`config.mk`:
```
export PLATFORM = asap7
export DESIGN_NAME = pwr_group_sequencer
export DESIGN_NICKNAME = d
export VERILOG_FILES = /design/src/rtl/pwr_seq_pkg.sv /design/src/rtl/pwr_seq_timer.sv /design/src/rtl/pwr_group_sequencer.sv
export SDC_FILE = /design/constraint.sdc
export NUM_CORES = 1
export LEC_CHECK = 0
export BUFFER_PORTS_ARGS = -buffer_cell BUFx3_ASAP7_75t_R
export CAP_MARGIN = 20
export CORE_ASPECT_RATIO = 1.25
export CORE_MARGIN = 1
export CORE_UTILIZATION = 47
export CORNER = BC
export DETAILED_ROUTE_END_ITERATION = 8
export PLACE_DENSITY = 0.84
export SETUP_SLACK_MARGIN = 40.0
export SLEW_MARGIN = 20
export SYNTH_ARGS = -nofsm -noshare
export SYNTH_HDL_FRONTEND = slang
export SYNTH_HIERARCHICAL = 1
export SYNTH_MINIMUM_KEEP_SIZE = 0
export SYNTH_SLANG_ARGS = --single-unit
```
`constraint.sdc`:
```
# times in ps, capacitances in fF
create_clock -name CLOCK -period 629 [get_ports CLOCK]
set_input_delay 125.8 -clock CLOCK [delete_from_list [all_inputs] [get_ports CLOCK]]
set_output_delay 125.8 -clock CLOCK [all_outputs]
set_load 0.5 [all_outputs]
```
`src/rtl/pwr_seq_pkg.sv`:
```
// Shared types and constants for the programmable rail-group sequencer.
package pwr_seq_pkg;

  typedef enum logic [2:0] {
    IDLE,
    PU_QUAL,
    PU_DLY,
    ON,
    PD,
    RSTRT_DLY,
    LOCKOUT
  } seq_state_t;

  localparam logic [2:0] RETRY_INF = 3'h7;
  localparam logic [2:0] RETRY_SAT = 3'h6;

endpackage

```
`src/rtl/pwr_seq_timer.sv`:
```
// Shared saturating delay timer with a live >= compare against the active limit.
module pwr_seq_timer #(
  parameter int unsigned DLY_W = 16
) (
  input  logic             clk,
  input  logic             rst,
  input  logic             clr,
  input  logic             en,
  input  logic [DLY_W-1:0] limit,
  output logic             expired
);

  logic [DLY_W-1:0] cnt_q, cnt_d;

  always_comb begin
    cnt_d = cnt_q;
    if (clr) begin
      cnt_d = '0;
    end else if (en && (cnt_q != '1)) begin
      cnt_d = cnt_q + DLY_W'(1);
    end
  end

  always_ff @(posedge clk) begin
    if (rst) begin
      cnt_q <= '0;
    end else begin
      cnt_q <= cnt_d;
    end
  end

  assign expired = (cnt_q >= limit);

endmodule

```
`src/rtl/pwr_group_sequencer.sv`:
```
// Register-programmable rail-group sequencer: ordered power-up with PG qualification,
// reverse or simultaneous power-down, first-fault logging and retry/lockout policy.
module pwr_group_sequencer
  import pwr_seq_pkg::*;
#(
  parameter int unsigned PWR_GROUPS = 8,
  parameter int unsigned DLY_W      = 16
) (
  input  logic                        CLOCK,
  input  logic                        RESET,
  input  logic                        ENABLE,
  input  logic                        VIN_FAULT,
  input  logic [PWR_GROUPS-1:0]       GROUP_PWRGD,
  input  logic [PWR_GROUPS*DLY_W-1:0] REG_UPDLY,
  input  logic [DLY_W-1:0]            REG_QUALDLY,
  input  logic [DLY_W-1:0]            REG_DNDLY,
  input  logic                        REG_DN_MODE,
  input  logic [PWR_GROUPS-1:0]       REG_FAULT_MASK,
  input  logic [2:0]                  REG_RETRIES,
  input  logic [DLY_W-1:0]            REG_RSTRT_DLY,
  output logic [PWR_GROUPS-1:0]       VRAIL_ENA,
  output logic                        PWR_GOOD,
  output logic                        nFAULT,
  output logic [PWR_GROUPS-1:0]       FAULT_LOG,
  output logic                        DCHG_TMO,
  output logic [2:0]                  RETRY_CNT
);

  localparam int unsigned IDX_W = (PWR_GROUPS > 1) ? $clog2(PWR_GROUPS) : 1;
  localparam logic [IDX_W-1:0] LAST_IDX = IDX_W'(PWR_GROUPS - 1);

  seq_state_t            state_q, state_d;
  logic [IDX_W-1:0]      idx_q, idx_d;
  logic [PWR_GROUPS-1:0] ena_q, ena_d;
  logic [PWR_GROUPS-1:0] qual_q, qual_d;
  logic [PWR_GROUPS-1:0] log_q, log_d;
  logic                  pd_dly_q, pd_dly_d;
  logic                  nfault_q, nfault_d;
  logic                  dchg_q, dchg_d;
  logic                  pwr_good_q, pwr_good_d;
  logic [2:0]            cnt_q, cnt_d;

  logic [PWR_GROUPS-1:0] idx_oh, pg_loss, grp_flt, flt_first;
  logic                  pu_or_on, tmo_flt, flt, pd_done;
  logic                  tmr_clr, tmr_en, tmr_exp;
  logic [DLY_W-1:0]      tmr_limit;

  pwr_seq_timer #(.DLY_W(DLY_W)) u_timer (
    .clk     (CLOCK),
    .rst     (RESET),
    .clr     (tmr_clr),
    .en      (tmr_en),
    .limit   (tmr_limit),
    .expired (tmr_exp)
  );

  // Fault sources: lost PG on qualified unmasked groups plus the PU_QUAL timeout.
  always_comb begin
    idx_oh         = '0;
    idx_oh[idx_q]  = 1'b1;
    pu_or_on  = (state_q == PU_QUAL) || (state_q == PU_DLY) || (state_q == ON);
    tmo_flt   = (state_q == PU_QUAL) && !GROUP_PWRGD[idx_q] && tmr_exp;
    pg_loss   = qual_q & ~GROUP_PWRGD & ~REG_FAULT_MASK;
    grp_flt   = pg_loss | (tmo_flt ? idx_oh : '0);
    flt_first = grp_flt & (~grp_flt + PWR_GROUPS'(1));
    flt       = pu_or_on && (VIN_FAULT || (|grp_flt));
    tmr_en    = (state_q == PU_QUAL) || (state_q == PU_DLY) ||
                (state_q == PD) || (state_q == RSTRT_DLY);
    case (state_q)
      PU_QUAL:   tmr_limit = REG_QUALDLY;
      PU_DLY:    tmr_limit = REG_UPDLY[idx_q*DLY_W +: DLY_W];
      PD:        tmr_limit = (pd_dly_q && !REG_DN_MODE) ? REG_DNDLY : REG_QUALDLY;
      RSTRT_DLY: tmr_limit = REG_RSTRT_DLY;
      default:   tmr_limit = '0;
    endcase
  end

  always_comb begin
    state_d  = state_q;
    idx_d    = idx_q;
    ena_d    = ena_q;
    qual_d   = qual_q;
    log_d    = log_q;
    pd_dly_d = pd_dly_q;
    nfault_d = nfault_q;
    dchg_d   = dchg_q;
    cnt_d    = cnt_q;
    pd_done  = 1'b0;
    case (state_q)
      IDLE: begin
        if (ENABLE && !VIN_FAULT && (GROUP_PWRGD == '0)) begin
          state_d  = PU_QUAL;
          idx_d    = '0;
          ena_d    = '0;
          ena_d[0] = 1'b1;
        end
      end
      PU_QUAL, PU_DLY, ON: begin
        if (flt || !ENABLE) begin
          state_d  = PD;
          pd_dly_d = 1'b0;
          qual_d   = '0;
          if (REG_DN_MODE) ena_d = '0;
          else             ena_d[idx_q] = 1'b0;
          if (flt) begin
            nfault_d = 1'b0;
            if (log_q == '0) log_d = flt_first;
          end
        end else if (state_q == PU_QUAL) begin
          if (GROUP_PWRGD[idx_q]) begin
            qual_d[idx_q] = 1'b1;
            state_d       = PU_DLY;
          end
        end else if ((state_q == PU_DLY) && tmr_exp) begin
          if (idx_q == LAST_IDX) begin
            state_d = ON;
          end else begin
            idx_d                      = idx_q + IDX_W'(1);
            ena_d[idx_q + IDX_W'(1)]   = 1'b1;
            state_d                    = PU_QUAL;
          end
        end
      end
      PD: begin
        // pd_dly_q splits each reverse step into discharge wait then DNDLY wait.
        if (REG_DN_MODE) begin
          ena_d    = '0;
          pd_dly_d = 1'b0;
          if (GROUP_PWRGD == '0) begin
            pd_done = 1'b1;
          end else if (tmr_exp) begin
            dchg_d  = 1'b1;
            pd_done = 1'b1;
          end
        end else if (!pd_dly_q) begin
          if (!GROUP_PWRGD[idx_q] || tmr_exp) begin
            if (GROUP_PWRGD[idx_q]) dchg_d = 1'b1;
            if (idx_q == '0) pd_done  = 1'b1;
            else             pd_dly_d = 1'b1;
          end
        end else if (tmr_exp) begin
          idx_d                    = idx_q - IDX_W'(1);
          ena_d[idx_q - IDX_W'(1)] = 1'b0;
          pd_dly_d                 = 1'b0;
        end
        if (pd_done) begin
          if (nfault_q)                                             state_d = IDLE;
          else if ((REG_RETRIES == RETRY_INF) || (cnt_q < REG_RETRIES)) state_d = RSTRT_DLY;
          else                                                      state_d = LOCKOUT;
        end
      end
      RSTRT_DLY: begin
        if (!ENABLE) begin
          state_d  = IDLE;
          cnt_d    = '0;
          log_d    = '0;
          dchg_d   = 1'b0;
          nfault_d = 1'b1;
        end else if (tmr_exp) begin
          state_d  = IDLE;
          log_d    = '0;
          nfault_d = 1'b1;
          if ((REG_RETRIES != RETRY_INF) && (cnt_q != RETRY_SAT)) cnt_d = cnt_q + 3'd1;
        end
      end
      LOCKOUT: begin
        if (!ENABLE) begin
          state_d  = IDLE;
          cnt_d    = '0;
          log_d    = '0;
          dchg_d   = 1'b0;
          nfault_d = 1'b1;
        end
      end
      default: state_d = IDLE;
    endcase
    pwr_good_d = (state_d == ON);
    tmr_clr    = (state_d != state_q) || (idx_d != idx_q) || (pd_dly_d != pd_dly_q);
  end

  always_ff @(posedge CLOCK) begin
    if (RESET) begin
      state_q    <= IDLE;
      idx_q      <= '0;
      ena_q      <= '0;
      qual_q     <= '0;
      log_q      <= '0;
      pd_dly_q   <= 1'b0;
      nfault_q   <= 1'b1;
      dchg_q     <= 1'b0;
      pwr_good_q <= 1'b0;
      cnt_q      <= '0;
    end else begin
      state_q    <= state_d;
      idx_q      <= idx_d;
      ena_q      <= ena_d;
      qual_q     <= qual_d;
      log_q      <= log_d;
      pd_dly_q   <= pd_dly_d;
      nfault_q   <= nfault_d;
      dchg_q     <= dchg_d;
      pwr_good_q <= pwr_good_d;
      cnt_q      <= cnt_d;
    end
  end

  assign VRAIL_ENA = ena_q;
  assign PWR_GOOD  = pwr_good_q;
  assign nFAULT    = nfault_q;
  assign FAULT_LOG = log_q;
  assign DCHG_TMO  = dchg_q;
  assign RETRY_CNT = cnt_q;

endmodule

```
* Word level (Yosys, flattened, before mapping)
Index checks and enable logic that the tools add are counted.
** Word-level totals
- Logic and storage cells :: 202
- Output and inout port bits :: 22
- Bits in registers :: 53
- Bits of input ports :: 200
** Cells by class
- Bitwise logic cells :: 13
- Reductions and logical operators :: 46
- Add/subtract/negate cells :: 5
- Order comparisons :: 8
- Multiplexer cells :: 85
- Shifts and indexed selects :: 1
- Equality and inequality tests :: 33
** Operator list (count)
- $mux 8 :: 19
- $shiftx 128x8->16 :: 1
- $mux 3 :: 22
- $pmux 16 s4 :: 1
- $pmux 8 s3 :: 2
- $and 8x8->8 :: 5
- $not 8->8 :: 5
- $ne 3x3->1 const B :: 11
- $mux 1 :: 28
- $or 8x8->8 :: 3
- $add 16x1->16 const B :: 1
- $ge 16x16->1 :: 1
- $logic_not 8->1 :: 2
- $mux 16 :: 1
- $ne 16x16->1 const B :: 1
- $eq 3x3->1 const B :: 5
- $pmux 3 s5 :: 1
- $reduce_and 7->1 :: 2
- $logic_and 1x1->1 :: 12
- $lt 3x4->1 const B :: 3
- $ne 2x2->1 const B :: 6
- $logic_or 1x1->1 :: 10
- $demux 1 s3 :: 3
- $eq 3x2->1 const B :: 3
- 26 further kinds :: 43

* Logic depth before layout (Yosys ltp)
Gate-level depths: netlist (run 1).
- Word-level depth :: 18
- Gate-level depth with buffers :: 25
- Mapped depth without buffers :: 22

* Modules after synthesis
The synthesis (run 1) kept the hierarchy.
** By module, submodules not included
- pwr_group_sequencer :: times used 1, sequential area each 10.789 um2, area an instance 63.948 um2, cells each 584
- pwr_seq_timer :: times used 1, sequential area each 4.666 um2, area an instance 15.061 um2, cells each 108

* Worst setup path after synthesis (run 1)
OpenSTA, ideal clock, no wires.
- Kind :: input port to flip-flop
- From :: input port REG_DN_MODE
- To :: register u_timer.cnt_q[0]
- Data required time :: 613.9 ps
- Library setup time :: 15.1 ps
- Data arrival time :: 603.1 ps
- Slack :: 10.8 ps
- Stages on the path :: 23
- Path buffers :: 3
- Path through :: BUFx2 -> OR2x2 -> AO21x1 -> BUFx2 -> AO222x2 -> AO21x1 -> OR2x2 -> OA211x2 -> OA222x2 -> OA21x2 -> OAI21x1 -> INVx1 -> OR3x1 -> NOR2x1 -> OA21x2 -> OA31x2 -> XNOR2x2 -> AO221x1 -> OR4x1 -> NOR2x1 -> BUFx2 -> OAI21x1 -> AOI21x1
** Between the ends
- Word-level cells in the longest chain between the ends :: 18
- Elaborated cells between the ends (all ways) :: 46
** Ends and longest elaborated chain
- start, declared :: RTL line pwr_group_sequencer.sv:17 : input logic REG_DN_MODE,
- $logic_not 1->1 (*) :: RTL line pwr_group_sequencer.sv:72 : PD: tmr_limit = (pd_dly_q && !REG_DN_MODE) ? REG_DNDLY : REG_QUALDLY;
- $logic_and 1x1->1 (*) :: RTL line pwr_group_sequencer.sv:72
- $mux 16 (*) :: RTL line pwr_group_sequencer.sv:72
- $pmux 16 s4 (*) :: RTL line pwr_group_sequencer.sv:69 : case (state_q)
- named net tmr_limit[3] :: RTL line pwr_group_sequencer.sv:46 : logic [DLY_W-1:0] tmr_limit;
- $ge 16x16->1 (*) :: RTL line pwr_seq_timer.sv:32 : assign expired = (cnt_q >= limit);
- named net tmr_exp :: RTL line pwr_group_sequencer.sv:45 : logic tmr_clr, tmr_en, tmr_exp;
- $logic_and 1x1->1 :: RTL line pwr_group_sequencer.sv:62 : tmo_flt = (state_q == PU_QUAL) && !GROUP_PWRGD[idx_q] && tmr_exp;
- [... 5 more ...]
- $logic_or 1x1->1 :: RTL line pwr_group_sequencer.sv:99 : if (flt || !ENABLE) begin
- $mux 3 :: RTL line pwr_group_sequencer.sv:99
- $pmux 3 s5 or $pmux 3 s3 (tied branches) :: RTL line pwr_group_sequencer.sv:89 : case (state_q)
- $ne 3x3->1 :: RTL line pwr_group_sequencer.sv:178 : tmr_clr = (state_d != state_q) || (idx_d != idx_q) || (pd_dly_d != pd_dly_q);
- $logic_or 1x1->1 :: RTL line pwr_group_sequencer.sv:178
- $logic_or 1x1->1 (*) :: RTL line pwr_group_sequencer.sv:178
- named net tmr_clr :: RTL line pwr_group_sequencer.sv:45
- $reduce_or 2->1 (no source line) (*)
- end signal, assigned :: RTL line pwr_seq_timer.sv:28 : cnt_q <= cnt_d;
- end, declared :: RTL line pwr_seq_timer.sv:13 : logic [DLY_W-1:0] cnt_q, cnt_d;
Mark *: on every way through the listed nets, which the timed path passes. The rest lies on a longest branch. The select of a mux whose other input is x is not followed.
A chain may end at the register's enable or synchronous reset.

* Worst setup path after layout (run 1)
- From :: register idx_q[0]
- To :: register u_timer.cnt_q[0]
** Between the ends
- Elaborated cells between the ends (all ways) :: 63
** RTL lines
- start, declared :: RTL line pwr_group_sequencer.sv:33 : logic [IDX_W-1:0] idx_q, idx_d;
- start signal, assigned :: RTL line pwr_group_sequencer.sv:195 : idx_q <= idx_d;
- $shiftx 128x8->16 (*) :: RTL line pwr_group_sequencer.sv:71 : PU_DLY: tmr_limit = REG_UPDLY[idx_q*DLY_W +: DLY_W];
- $pmux 16 s4 (*) :: RTL line pwr_group_sequencer.sv:69
- named net tmr_limit[2] :: RTL line pwr_group_sequencer.sv:46
- $ge 16x16->1 (*) :: RTL line pwr_seq_timer.sv:32
- named net tmr_exp :: RTL line pwr_group_sequencer.sv:45
- $logic_and 1x1->1 :: RTL line pwr_group_sequencer.sv:62
- $mux 8 :: RTL line pwr_group_sequencer.sv:64 : grp_flt = pg_loss | (tmo_flt ? idx_oh : '0);
- $or 8x8->8 :: RTL line pwr_group_sequencer.sv:64
- [... 3 more ...]
- $logic_or 1x1->1 :: RTL line pwr_group_sequencer.sv:99
- $mux 3 :: RTL line pwr_group_sequencer.sv:99
- $pmux 3 s5 or $pmux 3 s3 (tied branches) :: RTL line pwr_group_sequencer.sv:89
- $ne 3x3->1 :: RTL line pwr_group_sequencer.sv:178
- $logic_or 1x1->1 :: RTL line pwr_group_sequencer.sv:178
- $logic_or 1x1->1 (*) :: RTL line pwr_group_sequencer.sv:178
- named net tmr_clr :: RTL line pwr_group_sequencer.sv:45
- $reduce_or 2->1 (no source line) (*)
Marks and branches as above.

==> results of run 1 <==
power by group through the flow:
stage	combinational [uW]	sequential (uW)	clock (uW)
after global placement	59.9	131	0
after global routing	62.1	126	108
after floorplan	20.2	131	0
after detailed placement	59.9	131	0
after CTS	60.2	126	105
final	60.4	126	105
worst max-delay path by stage:
| stage | endpoint | start | cells past startpoint | slack, ps |
|---|---|---|---|---|
| after floorplan | u_timer/cnt_q[3] | REG_DN_MODE | 22 | 43 |
| after global placement | u_timer/cnt_q[11] | REG_DN_MODE | 20 | 20 |
| after detailed placement | u_timer/cnt_q[11] | REG_DN_MODE | 20 | 15 |
| after CTS | u_timer/cnt_q[0] | idx_q[1] | 22 | 52 |
| after global routing | u_timer/cnt_q[0] | state_q[1] | 22 | 45 |
| final | u_timer/cnt_q[0] | idx_q[0] | 21 | 56 |
cells in the mapped netlist, types with 27 or more instances:
cell type	n	area, um^2
AO221x1	28	4.08
NAND2x1	27	2.36
BUFx2	41	2.99
OA21x2	37	3.78
OR3x1	38	3.32
DFFHQNx1	53	15.5
AND2x2	36	3.15
OR2x2	35	3.06
INVx1	50	2.19
AND3x1	27	2.36
AO21x1	115	10.1
area by class of cell:
type                    instances  area (um^2)
fillers                       918         65.5
multi-input cells             536         57.3
repair buffers                231         20.3
flip-flops and latches         53         15.5
well taps                     106         3.09
inverters                      51         2.27
clock buffers                   8         1.41
kinds of logic (layout without fill, tap and decap cells):
family,Yosys count,after routing,synth area share
and+or+nand+nor,234,234,0.280
DFF,53,53,0.196
adders and majority gates,2,2,0.00332
AOI/OAI and AO/OA,290,290,0.418
buffers and inverters,103,290,0.0817
xor gates and xnor gates,10,10,0.0205
placed cells by master (no fill, tap or decap), drive strengths merged, types with 28 or more instances in the layout:
| cell type | netlist | layout |
|---|---|---|
| OR3 | 41 | 41 |
| DFFHQN | 53 | 53 |
| AO221 | 28 | 28 |
| AND2 | 37 | 37 |
| INV | 51 | 51 |
| OA21 | 37 | 37 |
| BUF | 52 | 239 |
| NOR2 | 29 | 29 |
| AO21 | 116 | 116 |
| OR2 | 36 | 36 |
| NAND2 | 29 | 29 |
state kept, by name (all words and copies together) (netlist names):
signal,count
nFAULT,1
pd_dly_q,1
DCHG_TMO,1
idx_q,3
PWR_GOOD,1
FAULT_LOG,8
u_timer/cnt_q,16
RETRY_CNT,3
VRAIL_ENA,8
state_q,3
qual_q,8
critical path, cell delays in order, from the launching register on:
cell	delay (ps)
DFFHQNx1	49
BUFx3	43
OA211x2	49
AO21x1	17
OA21x2	18
AO21x1	19
AO222x2	29
OA211x2	25
OA222x2	21
OA21x2	17
OAI21x1	21
INVx2	17
OR3x2	35
NOR2x2	14
OA21x2	18
OA31x2	21
XNOR2x2	25
AO221x1	21
OR4x1	27
NOR2x1	33
OAI21x1	17
AOI21x1	12
layer usage:
| metal | share of wire | GRT usage |
|---|---|---|
| M3 | 0.49 | 0.272 |
| M6 | 0 | 0 |
| M7 | 0 | 0 |
| M4 | 0.14 | 0.0457 |
| M5 | 0.061 | 0.0405 |
| M2 | 0.31 | 0.252 |
stage by stage:
stage / std cells / worst slack (ps) / instance area (um^2) / hold WS [ps] / utilization
3_3_place_gp: 977 / 19.8 / 98.3 / 35.7 / 0.595
2_1_floorplan: 692 / 42.9 / 79.2 / 34.5 / -
6_report: 985 / 56.4 / 99.9 / 36.5 / 0.604
4_1_cts: 985 / 52.5 / 99.7 / 36.5 / 0.603
5_1_grt: 985 / 45.4 / 99.9 / 37.4 / 0.604
3_5_place_dp: 977 / 14.7 / 98.3 / 36.1 / 0.595
what timing repair did:
action	4_1_cts	5_1_grt
resized for setup	0	4
endpoints found under the hold margin	0	0
endpoints found under the setup margin	0	1
==> results.toml, run 1 <==
[die]
fp.dieH_um = 16.5
pin_count = 222
core-area_um2 = 165
fp.dieW_um = 13.6
initial_utilization = 0.478
rows = 53
die-area_um2 = 224

[clocking]
cts.reportedPaths.clkPinSlew_ps = 23
cts_hold_buf = 0
post-cts-setup-buffer-count = 0
cts.sinks = 53
htree_levels = 2
cts_buffer_depth = 2
cts-buffers-inserted = 5
cts_tree = "built"
clock_latency_ps = 46
cts_root_buf = "BUFx4"

[critical_path]
ff2ff_setup_slack_ps = 56
cp_max_fo = 46
required_ps = 665
worstPathArrival_ps = 608
r2r-end = "u_timer/cnt_q[0]"
critPathLaunchType = "register"
cp-end-kind = "register"
rr_worst_depth = 21
timing_worst_setup_path_type = "reg -> reg"
r2r_start = "idx_q[0]"

[place]
gp_congestion = 0.638
io_buffers = 221
dp_hpwl_mm = 1.95

[synthesis]
synth-async-reset-ratio = 0
synth.distinct_cells = 52
yosys_warnings = 33
syn_area_um2 = 79.0
syn_avg_cell_area_um2 = 0.114
synth_ff_type = "DFFHQNx1"
syn-instance-count = 692
synthesis.nets = 892
synth_seq_cells = 53
ys_seq_area_frac = 0.196

[global_route]
grt_max_degree = 57
grt_pass1_wl_mm = 3.59
grt_overflow = 0
grt_pass1_vias = 7121
grt.total_usage = 0.126

[timing]
finalSetupViolCount = 0
finalClockSkew_ps = 3.56
rsz0062_at_grt = "false"
slew_viol_final = 0
tns_ps = 0
min_period_over_period = 0.910
fmax_ghz = 1.75
worstMarginPinSlew_ps = 103
finalHoldViolCount = 0
relSlewSlack = 0.679
period_needed_ps = 573

[route]
drt-pass1-iter-count = 5
drt-initial-drc-count = 251
num_vias = 7757
viasPerCell = 7.88
routed-wl-m4_um = 340
drt-m2-wl_um = 754
ant_nets = 0
totalWireLength_mm = 2.43
wl_m3_mm = 1.18
drc = 0
wl_per_cell_um = 2.46

[power]
irDropWorstVdd_mv = 1.42
power_frac_clock = 0.361
p_sw_frac = 0.213
power_uw = 292
p_per_area_nw_per_um2 = 2920
power_switching_uw = 62.2
p_int_uw = 229
combPwrFrac = 0.207
power_leakage_uw = 0.0722
pwr-share-seq = 0.432

[outcome]
outcome = "completed"

[min_path]
hold_depth = 1
min_from = "qual_q[2]"
holdPathEnd = "qual_q[2]"
min-delay-path-class = "reg -> reg"

[job]
maxCapViolations = 0

[finish]
final_net_count = 1078
drive_above_1_share = 0.499
area_growth_syn_to_layout_pct = 26.4
antenna_cells = 0
Note: power is estimated with default switching activity, not from simulation.
==> run 2, diff against run 1 <==
Settings changed: MAX_ROUTING_LAYER set to M5.
==> run 2 against run 1 <==
Compared with the run above: utilization fell by 0.41 points; sequential power barely moved; final cell count fell by 0.10%; first-iteration DRC count rose by 13%; sequential cell count did not move; clock skew fell by 0.46 ps; setup slack improved by 2.7 ps; global-route usage rose by 4.1 points; largest cell class unchanged; non-clock buffer count did not move; clock power fell by 38%; critical path depth did not move.
==> results.toml, run 2 (synthesized netlist as in run 1, its figures left out) <==
[die]
fp.dieH_um = 16.5
core-area_um2 = 165
fp.dieW_um = 13.6
die-area_um2 = 224
pin_count = 222
initial_utilization = 0.478
rows = 53

[timing]
min_period_over_period = 0.906
relSlewSlack = 0.672
worstMarginPinSlew_ps = 105
slew_viol_final = 0
tns_ps = 0
finalClockSkew_ps = 3.10
fmax_ghz = 1.75
rsz0062_at_grt = "false"
finalHoldViolCount = 0
period_needed_ps = 570
finalSetupViolCount = 0

[job]
maxCapViolations = 0

[finish]
top_register = "u_timer/cnt_q"
largest_reg_flops = 16
final_net_count = 1078
layout_common_cells = "BUFx3 (229), AO21x1 (114), DFFHQNx1 (53)"
mostFrequentLayoutCell = "BUFx3"
drive_above_1_share = 0.499
area_growth_syn_to_layout_pct = 25.6
antenna_cells = 0

[route]
route.top_layer_used = "M5"
totalWireLength_mm = 2.46
drt-m2-wl_um = 782
drt-initial-drc-count = 284
drt-pass1-iter-count = 4
ant_nets = 0
wl_m3_mm = 1.21
routed-wl-m4_um = 325
viasPerCell = 8.02
num_vias = 7893
drc = 0
wl_per_cell_um = 2.50

[clocking]
cts_resized = 0
cts_hold_buf = 0
post-cts-setup-buffer-count = 0
cts.sinks = 53
cts_tree = "built"
cts_buffer_depth = 2
cts-buffers-inserted = 5
htree_levels = 2
cts.reportedPaths.clkPinSlew_ps = 22
clock_latency_ps = 45
cts_root_buf = "BUFx4"

[critical_path]
required_ps = 665
timing_worst_setup_path_type = "reg -> reg"
rr_worst_depth = 21
critPathLaunchType = "register"
cp_max_fo = 15
r2r-end = "u_timer/cnt_q[0]"
cp-end-kind = "register"
ff2ff_setup_slack_ps = 59
worstPathArrival_ps = 606
r2r_start = "state_q[0]"

[global_route]
grt_overflow = 0
grt_pass1_vias = 7151
grt.total_usage = 0.167
grt_pass1_wl_mm = 3.66
grt_max_degree = 57

[power]
p_sw_frac = 0.233
power_uw = 251
pwr-share-seq = 0.501
power_leakage_uw = 0.0714
irDropWorstVdd_mv = 0.972
p_int_uw = 193
power_frac_clock = 0.257
power_switching_uw = 58.5
p_per_area_nw_per_um2 = 2530
combPwrFrac = 0.241

[outcome]
outcome = "completed"

[min_path]
hold_depth = 1
min-delay-path-class = "reg -> reg"
holdPathEnd = "qual_q[2]"
min_from = "qual_q[2]"

[place]
io_buffers = 221
dp_hpwl_mm = 1.96
gp_congestion = 0.693
==> run 2: metal layers <==
layer	global-route usage	vias to the layer above
M1	-	2954
M2	0.271	4098
M3	0.276	730
M4	0.0358	111
M5	0.0384	0
M6	-	0
M7	-	-
==> run 2: area by class of cell <==
cell class / instances / area, um^2
clock buffer: 7 / 0.700
fill: 956 / 66.2
inverter: 51 / 2.27
multi-input combinational: 536 / 57.4
sequential: 53 / 15.5
tap: 106 / 3.09
timing repair buffer: 231 / 20.3
==> run 2: worst max-delay path by stage <==
stage	from	end	slack [ps]
final	state_q[0]	u_timer/cnt_q[0]	59
after global routing	state_q[0]	u_timer/cnt_q[0]	49
after CTS	idx_q[1]	u_timer/cnt_q[0]	54
after detailed placement	REG_DN_MODE	u_timer/cnt_q[11]	14
after global placement	REG_DN_MODE	u_timer/cnt_q[11]	20
after floorplan	REG_DN_MODE	u_timer/cnt_q[3]	43
==> run 2: power by group through the flow <==
stage | Sequential [uW] | Combinational [uW] | Clock (uW)
after global placement | 131 | 59.9 | 0
after CTS | 126 | 60.3 | 65.2
after global routing | 126 | 62.4 | 68.4
final | 126 | 60.7 | 64.6
after floorplan | 131 | 20.2 | 0
after detailed placement | 131 | 60.0 | 0
==> run 2: through the flow <==
| stage | utilization | std cells | hold slack [ps] | instance area (um^2) | worst slack, ps |
|---|---|---|---|---|---|
| 2_1_floorplan | - | 692 | 34.5 | 79.2 | 42.9 |
| 3_3_place_gp | 0.595 | 977 | 35.7 | 98.3 | 19.6 |
| 3_5_place_dp | 0.595 | 977 | 36.3 | 98.3 | 14.4 |
| 4_1_cts | 0.599 | 984 | 36.5 | 99.0 | 53.6 |
| 5_1_grt | 0.600 | 984 | 37.3 | 99.2 | 49.2 |
| 6_report | 0.600 | 984 | 36.3 | 99.2 | 59.1 |
==> run 2: critical path, cell delays in order (launching register included) <==
cell	delay, ps
DFFHQNx1	58
NAND2x1	31
NOR2x1	26
AO21x2	38
AO222x2	36
AO21x1	21
AO222x2	30
OA211x2	26
OA222x2	21
OA21x2	17
OAI21x1	21
INVx2	17
OR3x2	35
NOR2x2	14
OA21x2	18
OA31x2	21
XNOR2x2	25
AO221x1	21
OR4x1	30
NOR2x2	21
OAI21x1	15
AOI21x1	11
